`src/rtl/elevator_disp_pkg.sv`:
```
// Shared types, segment encodings and digit helpers for the elevator floor display.
package elevator_disp_pkg;

    localparam int unsigned SEG_W = 7;
    localparam int unsigned VAL_W = 7;

    typedef enum logic [1:0] {
        STEADY = 2'd0,
        MOVE   = 2'd1,
        ARRIVE = 2'd2
    } disp_state_e;

    typedef struct packed {
        logic [3:0] tens;
        logic [3:0] units;
    } bcd_pair_t;

    // Segments active-high, bit6=a ... bit0=g
    localparam logic [SEG_W-1:0] SEG_0     = 7'b1111110;
    localparam logic [SEG_W-1:0] SEG_1     = 7'b0110000;
    localparam logic [SEG_W-1:0] SEG_2     = 7'b1101101;
    localparam logic [SEG_W-1:0] SEG_3     = 7'b1111001;
    localparam logic [SEG_W-1:0] SEG_4     = 7'b0110011;
    localparam logic [SEG_W-1:0] SEG_5     = 7'b1011011;
    localparam logic [SEG_W-1:0] SEG_6     = 7'b1011111;
    localparam logic [SEG_W-1:0] SEG_7     = 7'b1110000;
    localparam logic [SEG_W-1:0] SEG_8     = 7'b1111111;
    localparam logic [SEG_W-1:0] SEG_9     = 7'b1111011;
    localparam logic [SEG_W-1:0] SEG_BLANK = 7'b0000000;

    function automatic logic [SEG_W-1:0] bcd_to_seg(input logic [3:0] bcd);
        logic [SEG_W-1:0] s;
        case (bcd)
            4'd0:    s = SEG_0;
            4'd1:    s = SEG_1;
            4'd2:    s = SEG_2;
            4'd3:    s = SEG_3;
            4'd4:    s = SEG_4;
            4'd5:    s = SEG_5;
            4'd6:    s = SEG_6;
            4'd7:    s = SEG_7;
            4'd8:    s = SEG_8;
            4'd9:    s = SEG_9;
            default: s = SEG_BLANK;
        endcase
        return s;
    endfunction

    // Split 0..99 into tens/units with constant compares instead of a divider
    function automatic bcd_pair_t split_val(input logic [VAL_W-1:0] val);
        bcd_pair_t        d;
        logic [VAL_W-1:0] rem;
        d = '0;
        for (int unsigned i = 1; i <= 9; i++) begin
            if (val >= VAL_W'(10 * i)) begin
                d.tens = 4'(i);
            end
        end
        rem     = val - VAL_W'(d.tens) * VAL_W'(10);
        d.units = 4'(rem);
        return d;
    endfunction

endpackage

```
`src/rtl/disp_prescaler.sv`:
```
// Free-running modulo-DIV counter with enable, synchronous clear and terminal-count pulse.
module disp_prescaler #(
    parameter int unsigned DIV = 2
) (
    input  logic clk_i,
    input  logic rst_i,
    input  logic clr_i,
    input  logic en_i,
    output logic tc_c_o
);

    localparam int unsigned    CNT_W = (DIV > 1) ? $clog2(DIV) : 1;
    localparam logic [CNT_W-1:0] LAST = CNT_W'(DIV - 1);

    logic [CNT_W-1:0] cnt_q;
    logic [CNT_W-1:0] cnt_d;

    // Terminal count ignores clr so callers may derive clr from it without a loop
    always_comb begin
        cnt_d  = cnt_q;
        tc_c_o = en_i && (cnt_q == LAST);
        if (clr_i) begin
            cnt_d = '0;
        end else if (en_i) begin
            cnt_d = (cnt_q == LAST) ? '0 : cnt_q + CNT_W'(1);
        end
    end

    always_ff @(posedge clk_i) begin
        if (rst_i) begin
            cnt_q <= '0;
        end else begin
            cnt_q <= cnt_d;
        end
    end

endmodule

```
`src/rtl/elevator_display_ctrl.sv`:
```
// Two-digit multiplexed floor indicator with move blink and arrival flash.
// Define DISP_LEADING_ZERO_EN to show a leading "0" instead of a blank tens digit.
module elevator_display_ctrl
    import elevator_disp_pkg::*;
#(
    parameter int unsigned NUM_FLOORS     = 3,
    parameter int unsigned FLOOR_W        = 7,
    parameter int unsigned BLINK_DIV      = 25000000,
    parameter int unsigned SCAN_DIV       = 50000,
    parameter int unsigned ARRIVE_FLASHES = 3
) (
    input  logic               clock,
    input  logic               reset,
    input  logic [FLOOR_W-1:0] floor,
    input  logic               floor_vld,
    input  logic               moving,
    output logic [6:0]         seg,
    output logic [1:0]         dig_en,
    output logic               err
);

    localparam int unsigned      CMP_W        = FLOOR_W + 1;
    localparam logic [CMP_W-1:0] NUM_FLOORS_C = CMP_W'(NUM_FLOORS);
    localparam int unsigned      FLASH_W      = $clog2(ARRIVE_FLASHES + 1);
    localparam logic [FLASH_W-1:0] FLASH_LAST = FLASH_W'(ARRIVE_FLASHES);

    disp_state_e        state_q, state_d;
    logic [FLOOR_W-1:0] floor_q, floor_d;
    logic               err_q, err_d;
    logic               phase_q, phase_d;
    logic [FLASH_W-1:0] flash_cnt_q, flash_cnt_d;
    logic               scan_sel_q, scan_sel_d;
    logic [SEG_W-1:0]   seg_q, seg_d;
    logic [1:0]         dig_en_q, dig_en_d;

    logic               floor_ok_c;
    logic               blink_tc_c;
    logic               scan_tc_c;
    logic               blink_en_c;
    logic               state_entry_c;
    logic               disp_on_c;
    logic [VAL_W-1:0]   val_c;
    bcd_pair_t          digits_c;
    logic [SEG_W-1:0]   tens_seg_c;
    logic [SEG_W-1:0]   digit_seg_c;

    assign blink_en_c = (state_q != STEADY);

    disp_prescaler #(.DIV(BLINK_DIV)) u_blink (
        .clk_i  (clock),
        .rst_i  (reset),
        .clr_i  (state_entry_c),
        .en_i   (blink_en_c),
        .tc_c_o (blink_tc_c)
    );

    disp_prescaler #(.DIV(SCAN_DIV)) u_scan (
        .clk_i  (clock),
        .rst_i  (reset),
        .clr_i  (1'b0),
        .en_i   (1'b1),
        .tc_c_o (scan_tc_c)
    );

    // Floor latch: out-of-range index keeps the last good floor and raises err
    always_comb begin
        floor_d    = floor_q;
        err_d      = err_q;
        floor_ok_c = ({1'b0, floor} < NUM_FLOORS_C);
        if (floor_vld) begin
            if (floor_ok_c) begin
                floor_d = floor;
                err_d   = 1'b0;
            end else begin
                err_d   = 1'b1;
            end
        end
    end

    // Arrival flash counts each off->on phase edge; moving always wins
    always_comb begin
        state_d     = state_q;
        flash_cnt_d = flash_cnt_q;
        phase_d     = phase_q;
        case (state_q)
            STEADY: begin
                if (moving) state_d = MOVE;
            end
            MOVE: begin
                if (!moving) begin
                    state_d     = ARRIVE;
                    flash_cnt_d = '0;
                end
            end
            ARRIVE: begin
                if (moving) begin
                    state_d = MOVE;
                end else if (blink_tc_c && !phase_q) begin
                    if (flash_cnt_q + FLASH_W'(1) == FLASH_LAST) begin
                        state_d = STEADY;
                    end else begin
                        flash_cnt_d = flash_cnt_q + FLASH_W'(1);
                    end
                end
            end
            default: state_d = STEADY;
        endcase

        state_entry_c = (state_d != state_q);
        if (state_entry_c) begin
            phase_d = 1'b1;
        end else if (blink_tc_c) begin
            phase_d = !phase_q;
        end
    end

    // Digit decode and output staging
    always_comb begin
        val_c      = VAL_W'(floor_q) + VAL_W'(1);
        digits_c   = split_val(val_c);
`ifdef DISP_LEADING_ZERO_EN
        tens_seg_c = bcd_to_seg(digits_c.tens);
`else
        tens_seg_c = (digits_c.tens == 4'd0) ? SEG_BLANK : bcd_to_seg(digits_c.tens);
`endif
        digit_seg_c = scan_sel_q ? tens_seg_c : bcd_to_seg(digits_c.units);
        disp_on_c   = (state_q == STEADY) || phase_q;
        seg_d       = disp_on_c ? digit_seg_c : SEG_BLANK;
        dig_en_d    = scan_sel_q ? 2'b10 : 2'b01;
        scan_sel_d  = scan_tc_c ? !scan_sel_q : scan_sel_q;
    end

    always_ff @(posedge clock) begin
        if (reset) begin
            state_q     <= STEADY;
            floor_q     <= '0;
            err_q       <= 1'b0;
            phase_q     <= 1'b1;
            flash_cnt_q <= '0;
            scan_sel_q  <= 1'b0;
            seg_q       <= SEG_1;
            dig_en_q    <= 2'b01;
        end else begin
            state_q     <= state_d;
            floor_q     <= floor_d;
            err_q       <= err_d;
            phase_q     <= phase_d;
            flash_cnt_q <= flash_cnt_d;
            scan_sel_q  <= scan_sel_d;
            seg_q       <= seg_d;
            dig_en_q    <= dig_en_d;
        end
    end

    assign seg    = seg_q;
    assign dig_en = dig_en_q;
    assign err    = err_q;

endmodule

```
`config.mk`:
```
export PLATFORM = asap7
export DESIGN_NAME = elevator_display_ctrl
export DESIGN_NICKNAME = d
export VERILOG_FILES = /design/src/rtl/elevator_disp_pkg.sv /design/src/rtl/disp_prescaler.sv /design/src/rtl/elevator_display_ctrl.sv
export SDC_FILE = /design/constraint.sdc
export NUM_CORES = 1
export LEC_CHECK = 0
export BUFFER_PORTS_ARGS = -buffer_cell BUFx2_ASAP7_75t_R
export CAP_MARGIN = 5
export CORE_MARGIN = 1
export CORE_UTILIZATION = 45
export CORNER = BC
export CTS_CLUSTER_DIAMETER = 20
export DETAILED_ROUTE_END_ITERATION = 12
export GPL_ROUTABILITY_DRIVEN = 0
export PLACE_DENSITY = 0.75
export SYNTH_ARGS = -nofsm -noshare
export SYNTH_HDL_FRONTEND = slang
export SYNTH_SLANG_ARGS = --single-unit
```
`constraint.sdc`:
```
# times in ps, capacitances in fF
create_clock -name clock -period 450 [get_ports clock]
set_input_delay 90 -clock clock [delete_from_list [all_inputs] [get_ports clock]]
set_output_delay 90 -clock clock [all_outputs]
set_load 0.5 [all_outputs]
```
==> results.py, run 1 <==
metrics = {
    "status": {
        "status": "complete, no violations",
    },
    "layout": {
        "fillCellCount": 587,
        "final_util": 0.507,
        "area_growth_pct": 8.30,
        "fin_area_um2": 57.6,
        "multiInputGateArea_um2": 31.5,
        "ff_latch_area_um2": 18.7,
        "layout.nets": 453,
        "layout-drive-gt1-share": 0.330,
        "most-common-layout-cells": "DFFHQNx1, AND3x1, NAND2x1",
        "diodes": 0,
        "final_common_cell": "DFFHQNx1",
    },
    "timing": {
        "maxSlewViolCount": 0,
        "finalSetupViolations": 0,
        "rsz0062_at_grt": "no",
        "fmax_mhz": 2400,
        "setup_tns_ps": 0,
        "post-route-min-period_ps": 417,
        "hold_viol": 0,
        "fin_skew_ps": 2.48,
        "tightest_slew_ps": 75.8,
        "slew_headroom": 0.763,
        "period_share": 0.928,
    },
    "global_route": {
        "grt_pass1_vias": 3448,
        "grt-ovfl-total": 0,
        "grt_pass1_wl_um": 1430,
        "grt_max_degree": 18,
        "grtUsageTotal": 0.0638,
    },
    "power_and_ir_drop": {
        "ir_drop_v": 0.00299,
        "p_per_area_nw_per_um2": 6520,
        "power_w": 0.000375,
        "p_leak_nw": 38.3,
    },
    "place": {
        "dpl.hpwl_um": 616,
        "io_buffers": 20,
        "dpl_cell_area_um2": 56.2,
    },
    "cts": {
        "cts_hold_buf": 0,
        "clk_pin_slew_ps": 14,
        "cts_made_buffers": 9,
        "clock-root-buffer": "BUFx4",
        "cts.sinks": 64,
        "cts_setup_buffers": 0,
        "cts_resized": 0,
        "clockBufferDepth": 2,
        "insertion_delay_ps": 45,
        "htree_num_levels": 3,
        "cts_tree": "done",
    },
    "floorplan": {
        "core_um2": 114,
        "initial_core_util": 0.468,
        "row_count": 39,
        "fp.dieArea_um2": 166,
        "fp.dieH_um": 12.9,
        "ios": 21,
        "die_w_um": 12.9,
    },
    "min_path": {
        "hold_path_class": "register to register",
        "worstHoldStart": "u_blink.cnt_q[5]$_SDFFE_PP0P_",
    },
    "yosys": {
        "synthCells": 419,
        "ys_seq_area_frac": 0.351,
        "yosysWarnings": 1,
        "synth.distinct_cells": 43,
        "syn_avg_cell_area_um2": 0.127,
        "ys.flop_type": "DFFHQNx1",
        "syn_nets": 431,
        "syn_area_um2": 53.2,
        "synthArstFlopShare": 0,
        "synth_seq_cells": 64,
    },
    "routing": {
        "vias": 3558,
        "vias_per_cell": 6.83,
        "wl_m3_um": 399,
        "firstDrtPassIters": 4,
        "drt_iter0_markers": 108,
        "finalWirelength_um": 813,
        "routedWlPerCell_um": 1.56,
        "drc": 0,
        "m4_length_um": 65,
        "m2Wirelength_um": 335,
        "antenna_left": 0,
    },
    "flow_run": {
        "maxCapViolations": 0,
    },
    "setup_path": {
        "r2r-start": "floor_q[1]$_SDFFE_PP0P_",
        "crit_required_ps": 493,
        "crit_path_start_kind": "register",
        "crit_start": "floor_q[1]$_SDFFE_PP0P_",
        "arrival_ps": 460,
        "worstSetupEndpointType": "register",
        "crit_fanout": 9,
        "worstSetupPathType": "register to register",
    },
}
registers in the layout, indices dropped and copies added, names as in the netlist:
name           count
dig_en             2
scan_sel_q         1
u_scan.cnt_q      16
floor_q            7
err                1
seg                7
phase_q            1
state_q            2
u_blink.cnt_q     25
flash_cnt_q        2
routing by layer:
metal | global-route usage | part of all wire
M2 | 0.143 | 0.41
M6 | 0 | 0
M3 | 0.127 | 0.49
M4 | 0.0266 | 0.080
M7 | 0 | 0
M5 | 0.0152 | 0.016
synthesized netlist by cell type, types with 2 or more instances:
cell      instances  share of area
AND2x2           26          0.043
AND5x1            3         0.0066
XNOR2x2           9          0.027
OR5x2             2         0.0049
OAI21x1          14          0.031
AND4x1            8          0.015
NAND3x1           2         0.0060
NOR2x1           11          0.018
OR4x1             8          0.015
OR2x4             3         0.0066
OR2x2            13          0.021
NOR3x1            5          0.015
OR3x1            29          0.048
OA21x2           18          0.035
NAND2x1          39          0.064
OR5x1             4         0.0088
XOR2x2            6          0.018
AOI211x1          2         0.0066
BUFx2            14          0.019
DFFHQNx1         64           0.35
AO211x2           3          0.013
AO32x1            2         0.0044
INVx1            38          0.031
OR3x4             3         0.0074
OA211x2          13          0.029
AND4x2            2         0.0044
AOI21x1           6          0.013
AND3x1           43          0.071
AO21x1           14          0.023
BUFx6f            2         0.0055
worst max-delay path, stage by stage, from the launching register on:
cell	delay [ps]
DFFHQNx1	56
BUFx3	27
OR3x1	23
OA211x2	28
AO21x1	19
OA31x2	33
OR3x1	27
FAx1	18
XNOR2x2	29
XNOR2x2	21
XNOR2x2	33
OR3x1	32
AND4x1	17
OR4x1	25
OA211x2	25
power by group:
group	switching, W	total [W]	leakage [nW]	internal, W
Combinational	0.00000903	0.0000179	26.9	0.00000885
Sequential	0.00000220	0.000219	10.4	0.000216
Clock	0.0000700	0.000139	1.03	0.0000689
Total	0.0000812	0.000375	38.3	0.000294
path summary, 6_finish.rpt:
check	to	slack [ps]	cells past startpoint
setup / recovery	seg[6]$_SDFF_PP0_	33	14
hold / removal	u_blink.cnt_q[5]$_SDFFE_PP0P_	46	2
setup reg to reg	seg[6]$_SDFF_PP0_	33	14
hold reg to reg	u_blink.cnt_q[5]$_SDFFE_PP0P_	46	2
layout make-up:
type,count,area share
multi-input combinational,300,0.546
sequential,64,0.324
tap,78,0.0395
timing repair buffer,28,0.0374
inverter,38,0.0288
clock buffer,13,0.0240
kinds of logic (layout without fill, tap and decap cells):
family,Yosys count,after routing,synth area share
AOI/OAI and AO/OA,80,80,0.181
xor gates and xnor gates,15,15,0.0452
DFF,64,64,0.351
buffers and inverters,55,79,0.0576
and+or+nand+nor,204,204,0.361
adders and majority gates,1,1,0.00384
metrics by stage:
step / setup WS [ps] / instances / hold slack, ps
floorplan: 46.0 / 419 / 43.9
global placement: 34.6 / 508 / 45.2
detailed placement: 32.1 / 508 / 45.8
CTS: 35.7 / 521 / 46.3
global route: 23.0 / 521 / 47.0
finish: 32.6 / 521 / 46.0
Power figures use the tool's default switching activity.
==> inputs of run 2 (changes only) <==
--- a/config.mk
+++ b/config.mk
@@ -5,6 +5,7 @@
 export SDC_FILE = /design/constraint.sdc
 export NUM_CORES = 1
 export LEC_CHECK = 0
+export ABC_AREA = 1
 export BUFFER_PORTS_ARGS = -buffer_cell BUFx2_ASAP7_75t_R
 export CAP_MARGIN = 5
 export CORE_MARGIN = 1
@@ -13,7 +14,7 @@
 export CTS_CLUSTER_DIAMETER = 20
 export DETAILED_ROUTE_END_ITERATION = 12
 export GPL_ROUTABILITY_DRIVEN = 0
-export PLACE_DENSITY = 0.75
+export PLACE_DENSITY = 0.77
 export SYNTH_ARGS = -nofsm -noshare
 export SYNTH_HDL_FRONTEND = slang
 export SYNTH_SLANG_ARGS = --single-unit
==> constraint.sdc (replaced) <==
# times in ps, capacitances in fF
create_clock -name clock -period 360 [get_ports clock]
set_input_delay 72 -clock clock [delete_from_list [all_inputs] [get_ports clock]]
set_output_delay 72 -clock clock [all_outputs]
set_load 0.5 [all_outputs]
==> run 2 against run 1 <==
Effect of this change: total power rose by 37%; register-to-register slack got worse by 30 ps; first-iteration DRC count is 60% lower; worst setup slack worse by 30 ps; design area grew 9.3%; maximum frequency increased by 17%; critical endpoint unchanged; largest power group unchanged.
==> results.py, run 2 <==
metrics = {
    "routing": {
        "drt_iter0_markers": 43,
        "finalWirelength_um": 837,
        "vias": 3762,
        "firstDrtPassIters": 3,
        "antenna_left": 0,
        "vias_per_cell": 6.14,
        "drc": 0,
        "routedWlPerCell_um": 1.37,
    },
    "timing": {
        "hold_viol": 0,
        "final.setup.worst_slack_ps": 2.25,
        "setup_tns_ps": 0,
        "fmax_mhz": 2800,
        "post-route-min-period_ps": 358,
        "slew_headroom": 0.784,
        "fin_skew_ps": 3.40,
        "finalSetupViolations": 0,
        "tightest_slew_ps": 69.1,
        "maxSlewViolCount": 0,
        "period_share": 0.994,
        "hold_ws_ps": 36.7,
        "rsz0062_at_grt": "yes",
    },
    "layout": {
        "diodes": 0,
        "ff_latch_area_um2": 18.7,
        "largest_register_ffs": 25,
        "area_growth_pct": 14.3,
        "fillCellCount": 610,
        "final_util": 0.529,
        "reg.largest.list": "u_blink.cnt_q x25, u_scan.cnt_q x16",
        "regMostFlops": "u_blink.cnt_q",
        "final_common_cell": "INVx1",
        "most-common-layout-cells": "INVx1, DFFHQNx1, AND3x1",
        "fin_area_um2": 63.0,
        "multiInputGateArea_um2": 31.4,
        "layout-drive-gt1-share": 0.285,
        "layout.nets": 540,
    },
    "setup_path": {
        "reg2reg_depth": 19,
        "worstSetupEndpointType": "register",
        "crit_start": "floor_q[1]$_SDFFE_PP0P_",
        "worstSetupPathType": "register to register",
        "crit_path_start_kind": "register",
        "crit_fanout": 4,
        "arrival_ps": 393,
        "r2r-start": "floor_q[1]$_SDFFE_PP0P_",
        "crit_required_ps": 396,
    },
    "flow_run": {
        "maxCapViolations": 0,
    },
    "place": {
        "place_worst_setup_slack_ps": -1.74,
        "dpl.hpwl_um": 662,
        "dpl_cell_area_um2": 59.3,
        "io_buffers": 20,
    },
    "cts": {
        "clockBufferDepth": 2,
        "cts_tree": "done",
        "insertion_delay_ps": 47,
        "clk_pin_slew_ps": 17,
        "cts.sinks": 64,
        "cts_hold_buf": 0,
        "clock-root-buffer": "BUFx4",
        "htree_num_levels": 3,
        "cts_made_buffers": 9,
    },
    "yosys": {
        "syn_area_um2": 55.1,
        "synthArstFlopShare": 0,
        "synth_seq_cells": 64,
        "ys.flop_type": "DFFHQNx1",
        "yosys.area.top_type_share": 0.339,
        "synth.most_common_cell": "INVx1",
        "synth.distinct_cells": 29,
        "synthCells": 477,
        "ys_seq_area_frac": 0.339,
        "synth_area_leaders": "DFFHQNx1, INVx1, AND3x1",
        "syn_avg_cell_area_um2": 0.116,
        "yosysTopAreaCell": "DFFHQNx1",
        "yosysWarnings": 1,
        "syn_nets": 489,
        "synthTopCellsByCount": "INVx1, DFFHQNx1, AND3x1",
    },
    "power_and_ir_drop": {
        "p_switching_w": 0.000119,
        "p_int_w": 0.000396,
        "p_per_area_nw_per_um2": 8180,
        "pwr-share-seq": 0.529,
        "p_clk_frac": 0.419,
        "swShare": 0.231,
        "ir_drop_v": 0.00304,
        "p_leak_nw": 43.0,
        "p_comb_frac": 0.051,
    },
    "floorplan": {
        "row_count": 40,
        "die_w_um": 13.1,
        "ios": 21,
        "fp.dieArea_um2": 171,
        "fp.dieH_um": 13.1,
        "initial_core_util": 0.463,
        "core_um2": 119,
    },
    "min_path": {
        "hold_depth": 1,
        "worstHoldStart": "u_blink.cnt_q[24]$_SDFFE_PP0P_",
        "hold_path_class": "register to register",
    },
    "status": {
        "status": "complete, no violations",
    },
    "global_route": {
        "grt_pass1_vias": 3581,
        "grt_max_degree": 14,
        "grt-ovfl-total": 0,
        "grtUsageTotal": 0.0651,
        "grt_pass1_wl_um": 1470,
    },
}
## run 2: changes by cell type in the layout (fill, tap and decap cells not counted), sizes merged, moves of 6 or more
cell	before	now
AOI21	6	23
XNOR2	9	2
BUF	41	63
AO21	14	25
OR2	16	2
NAND2	39	49
INV	38	103
NOR2	11	48
OAI21	14	20
OR3	33	2
OA211	13	3
## run 2: metal layers
| layer | wire length, um | global-route usage |
|---|---|---|
| M2 | 361 | 0.150 |
| M7 | 0 | 0 |
| M6 | 0 | 0 |
| M3 | 403 | 0.127 |
| M5 | 13 | 0.0172 |
| M4 | 58 | 0.0238 |
## run 2: cells by family after synthesis
family	synth area share
xor gates and xnor gates	0.0378
DFF	0.339
and+or+nand+nor	0.351
AOI/OAI and AO/OA	0.174
adders and majority gates	0.00370
buffers and inverters	0.0955
## run 2: power groups by stage
stage / Sequential [W] / Combinational, W / Clock (W)
after global placement: 0.000282 / 0.0000261 / 0
after floorplan: 0.000282 / 0.0000222 / 0
after detailed placement: 0.000282 / 0.0000265 / 0
final: 0.000273 / 0.0000265 / 0.000216
after global routing: 0.000272 / 0.0000280 / 0.000227
after CTS: 0.000273 / 0.0000266 / 0.000219
## run 2: worst max-delay path, stage by stage, from the launching register on
cell and delay (ps):
DFFHQNx2 46, NOR2x2 14, BUFx3 17, NAND2x2 9
XOR2x2 33, BUFx3 16, NOR3x1 10, AOI21x1 14
INVx2 7, AOI21x1 11, OAI21x1 12, NAND2x2 12
OR2x2 17, FAx1 40, INVx1 27, BUFx3 21
OAI21x1 9, AOI21x1 10, OAI21x1 9, AOI21x1 10
## run 2: repair_timing
item,CTS,global route
pin swaps,10,25
resized for setup,1,5
setup endpoints to repair,3,6
setup buffers,4,13
## run 2: final cells by class
cell class	count	area share
Clock inverter	3	0.00394
Inverter	100	0.0708
Sequential cell	64	0.297
Multi-Input combinational cell	303	0.499
Clock buffer	13	0.0257
Tap cell	80	0.0370
Timing Repair Buffer	50	0.0667
## run 2: per-stage QoR
stage	std cells	power (W)
after floorplan	477	0.000304
final	613	0.000515
after detailed placement	580	0.000309
after CTS	600	0.000518
after global routing	613	0.000527
after global placement	580	0.000308
## run 2: final timing paths
kind         slack [ps]                              to
min reg2reg          37  u_blink.cnt_q[24]$_SDFFE_PP0P_
min                  37  u_blink.cnt_q[24]$_SDFFE_PP0P_
max                   2               seg[6]$_SDFF_PP0_
max reg2reg           2               seg[6]$_SDFF_PP0_
==> inputs of run 3 (changes only) <==
--- a/config.mk
+++ b/config.mk
@@ -13,8 +13,8 @@
 export CORNER = BC
 export CTS_CLUSTER_DIAMETER = 20
 export DETAILED_ROUTE_END_ITERATION = 12
-export GPL_ROUTABILITY_DRIVEN = 0
 export PLACE_DENSITY = 0.77
+export RECOVER_POWER = 50
 export SYNTH_ARGS = -nofsm -noshare
 export SYNTH_HDL_FRONTEND = slang
 export SYNTH_SLANG_ARGS = --single-unit
==> run 3 against run 2 <==
Effect of this change: worst setup slack got worse by 0.067 ps; worst hold slack is the same; routed wire length did not move; non-clock buffer count unchanged; critical endpoint unchanged; largest cell class unchanged; largest power group unchanged; highest routed layer unchanged.
==> results.py, run 3 (synthesis results as in run 2) <==
metrics = {
    "setup_path": {
        "worstSetupPathType": "register to register",
        "arrival_ps": 394,
        "rrSetupSlack_ps": 2,
        "worstSetupEndpointType": "register",
        "crit_fanout": 4,
        "reg2reg_depth": 19,
        "crit_required_ps": 396,
        "crit_path_start_kind": "register",
    },
    "timing": {
        "fmax_mhz": 2790,
        "period_share": 0.994,
        "finalSetupViolations": 0,
        "hold_viol": 0,
        "slew_headroom": 0.784,
        "hold_ws_ps": 36.7,
        "maxSlewViolCount": 0,
        "post-route-min-period_ps": 358,
        "rsz0062_at_grt": "yes",
        "setup_tns_ps": 0,
        "tightest_slew_ps": 69.1,
        "fin_skew_ps": 3.40,
    },
    "global_route": {
        "grt_pass1_vias": 3581,
        "grtUsageTotal": 0.0651,
        "grt_max_degree": 14,
        "grt-ovfl-total": 0,
        "grt_pass1_wl_um": 1470,
    },
    "routing": {
        "drc": 0,
        "wl_m3_um": 403,
        "drt_iter0_markers": 43,
        "top_layer_used": "M5",
        "m4_length_um": 58,
        "antenna_left": 0,
        "vias": 3762,
        "finalWirelength_um": 837,
        "routedWlPerCell_um": 1.37,
        "m2Wirelength_um": 361,
        "firstDrtPassIters": 3,
        "vias_per_cell": 6.14,
    },
    "layout": {
        "largest_register_ffs": 25,
        "area_growth_pct": 14.2,
        "fillCellCount": 610,
        "most-common-layout-cells": "INVx1, DFFHQNx1, AND3x1",
        "layout-drive-gt1-share": 0.285,
        "fin_area_um2": 63.0,
        "final_common_cell": "INVx1",
        "layout.cells.non_filler": 613,
        "regMostFlops": "u_blink.cnt_q",
        "reg.largest.list": "u_blink.cnt_q x25, u_scan.cnt_q x16",
        "diodes": 0,
        "multiInputGateArea_um2": 31.4,
        "layout.nets": 540,
        "ff_latch_area_um2": 18.7,
    },
    "floorplan": {
        "initial_core_util": 0.463,
        "core_um2": 119,
        "die_w_um": 13.1,
        "fp.dieH_um": 13.1,
        "fp.dieArea_um2": 171,
        "row_count": 40,
        "ios": 21,
    },
    "cts": {
        "cts.sinks": 64,
        "clock-root-buffer": "BUFx4",
        "insertion_delay_ps": 47,
        "cts_hold_buf": 0,
        "clockBufferDepth": 2,
        "clk_pin_slew_ps": 17,
        "cts_made_buffers": 9,
        "cts_tree": "done",
        "htree_num_levels": 3,
    },
    "place": {
        "io_buffers": 20,
        "dpl_cell_area_um2": 59.3,
        "gp_congestion": 0.550,
        "dpl.cell_count": 580,
        "dpl.hpwl_um": 662,
    },
    "power_and_ir_drop": {
        "pwr-share-seq": 0.529,
        "p_switching_w": 0.000119,
        "p_clk_frac": 0.419,
        "ir_drop_v": 0.00304,
        "swShare": 0.231,
        "p_per_area_nw_per_um2": 8180,
        "p_int_w": 0.000396,
        "p_leak_nw": 42.9,
        "p_comb_frac": 0.051,
    },
    "status": {
        "status": "complete, no violations",
    },
    "min_path": {
        "hold_depth": 1,
        "hold_path_class": "register to register",
    },
    "flow_run": {
        "maxCapViolations": 0,
    },
}
## run 3: routing by layer
layer,up-vias,GRT usage
M1,1611,-
M2,2002,0.150
M3,134,0.127
M4,15,0.0238
M5,0,0.0172
M6,0,0
M7,-,0
## run 3: final timing paths
path / endpoint / startpoint
setup / recovery: seg[6]$_SDFF_PP0_ / floor_q[1]$_SDFFE_PP0P_
hold / removal: u_blink.cnt_q[24]$_SDFFE_PP0P_ / u_blink.cnt_q[24]$_SDFFE_PP0P_
setup reg to reg: seg[6]$_SDFF_PP0_ / floor_q[1]$_SDFFE_PP0P_
hold reg to reg: u_blink.cnt_q[24]$_SDFFE_PP0P_ / u_blink.cnt_q[24]$_SDFFE_PP0P_
## run 3: layout make-up
class / instances / share of cell area
Multi-Input combinational cell: 303 / 0.499
Sequential cell: 64 / 0.297
Inverter: 100 / 0.0708
Timing Repair Buffer: 50 / 0.0665
Tap cell: 80 / 0.0370
Clock buffer: 13 / 0.0257
Clock inverter: 3 / 0.00394
## run 3: critical path, cell delays in order (launching register included)
cell,delay (ps)
DFFHQNx2,46
NOR2x2,14
BUFx3,17
NAND2x2,9
XOR2x2,33
BUFx3,16
NOR3x1,10
AOI21x1,14
INVx2,7
AOI21x1,11
OAI21x1,12
NAND2x2,12
OR2x2,17
FAx1,40
INVx1,27
BUFx3,21
OAI21x1,9
AOI21x1,11
OAI21x1,9
AOI21x1,10
## run 3: what timing repair did
item	4_1_cts	5_1_grt
setup endpoints to repair	3	6
setup buffers	4	13
gates cloned	0	0
resized for setup	1	5
pin swaps	10	25
## run 3: power groups by stage
| stage | combinational [W] | sequential [W] | clock [W] |
|---|---|---|---|
| 4_1_cts | 0.0000266 | 0.000273 | 0.000219 |
| 5_1_grt | 0.0000280 | 0.000272 | 0.000227 |
| 6_report | 0.0000264 | 0.000273 | 0.000216 |
| 2_1_floorplan | 0.0000222 | 0.000282 | 0 |
| 3_5_place_dp | 0.0000265 | 0.000282 | 0 |
| 3_3_place_gp | 0.0000261 | 0.000282 | 0 |
## run 3: per-stage QoR
stage / power [W] / util / setup WS, ps
detailed placement: 0.000309 / 0.498 / -1.74
global route: 0.000527 / 0.529 / -7.40
global placement: 0.000308 / 0.498 / 6.06
finish: 0.000515 / 0.529 / 2.19
CTS: 0.000518 / 0.517 / 0.326
floorplan: 0.000304 / - / -82.2
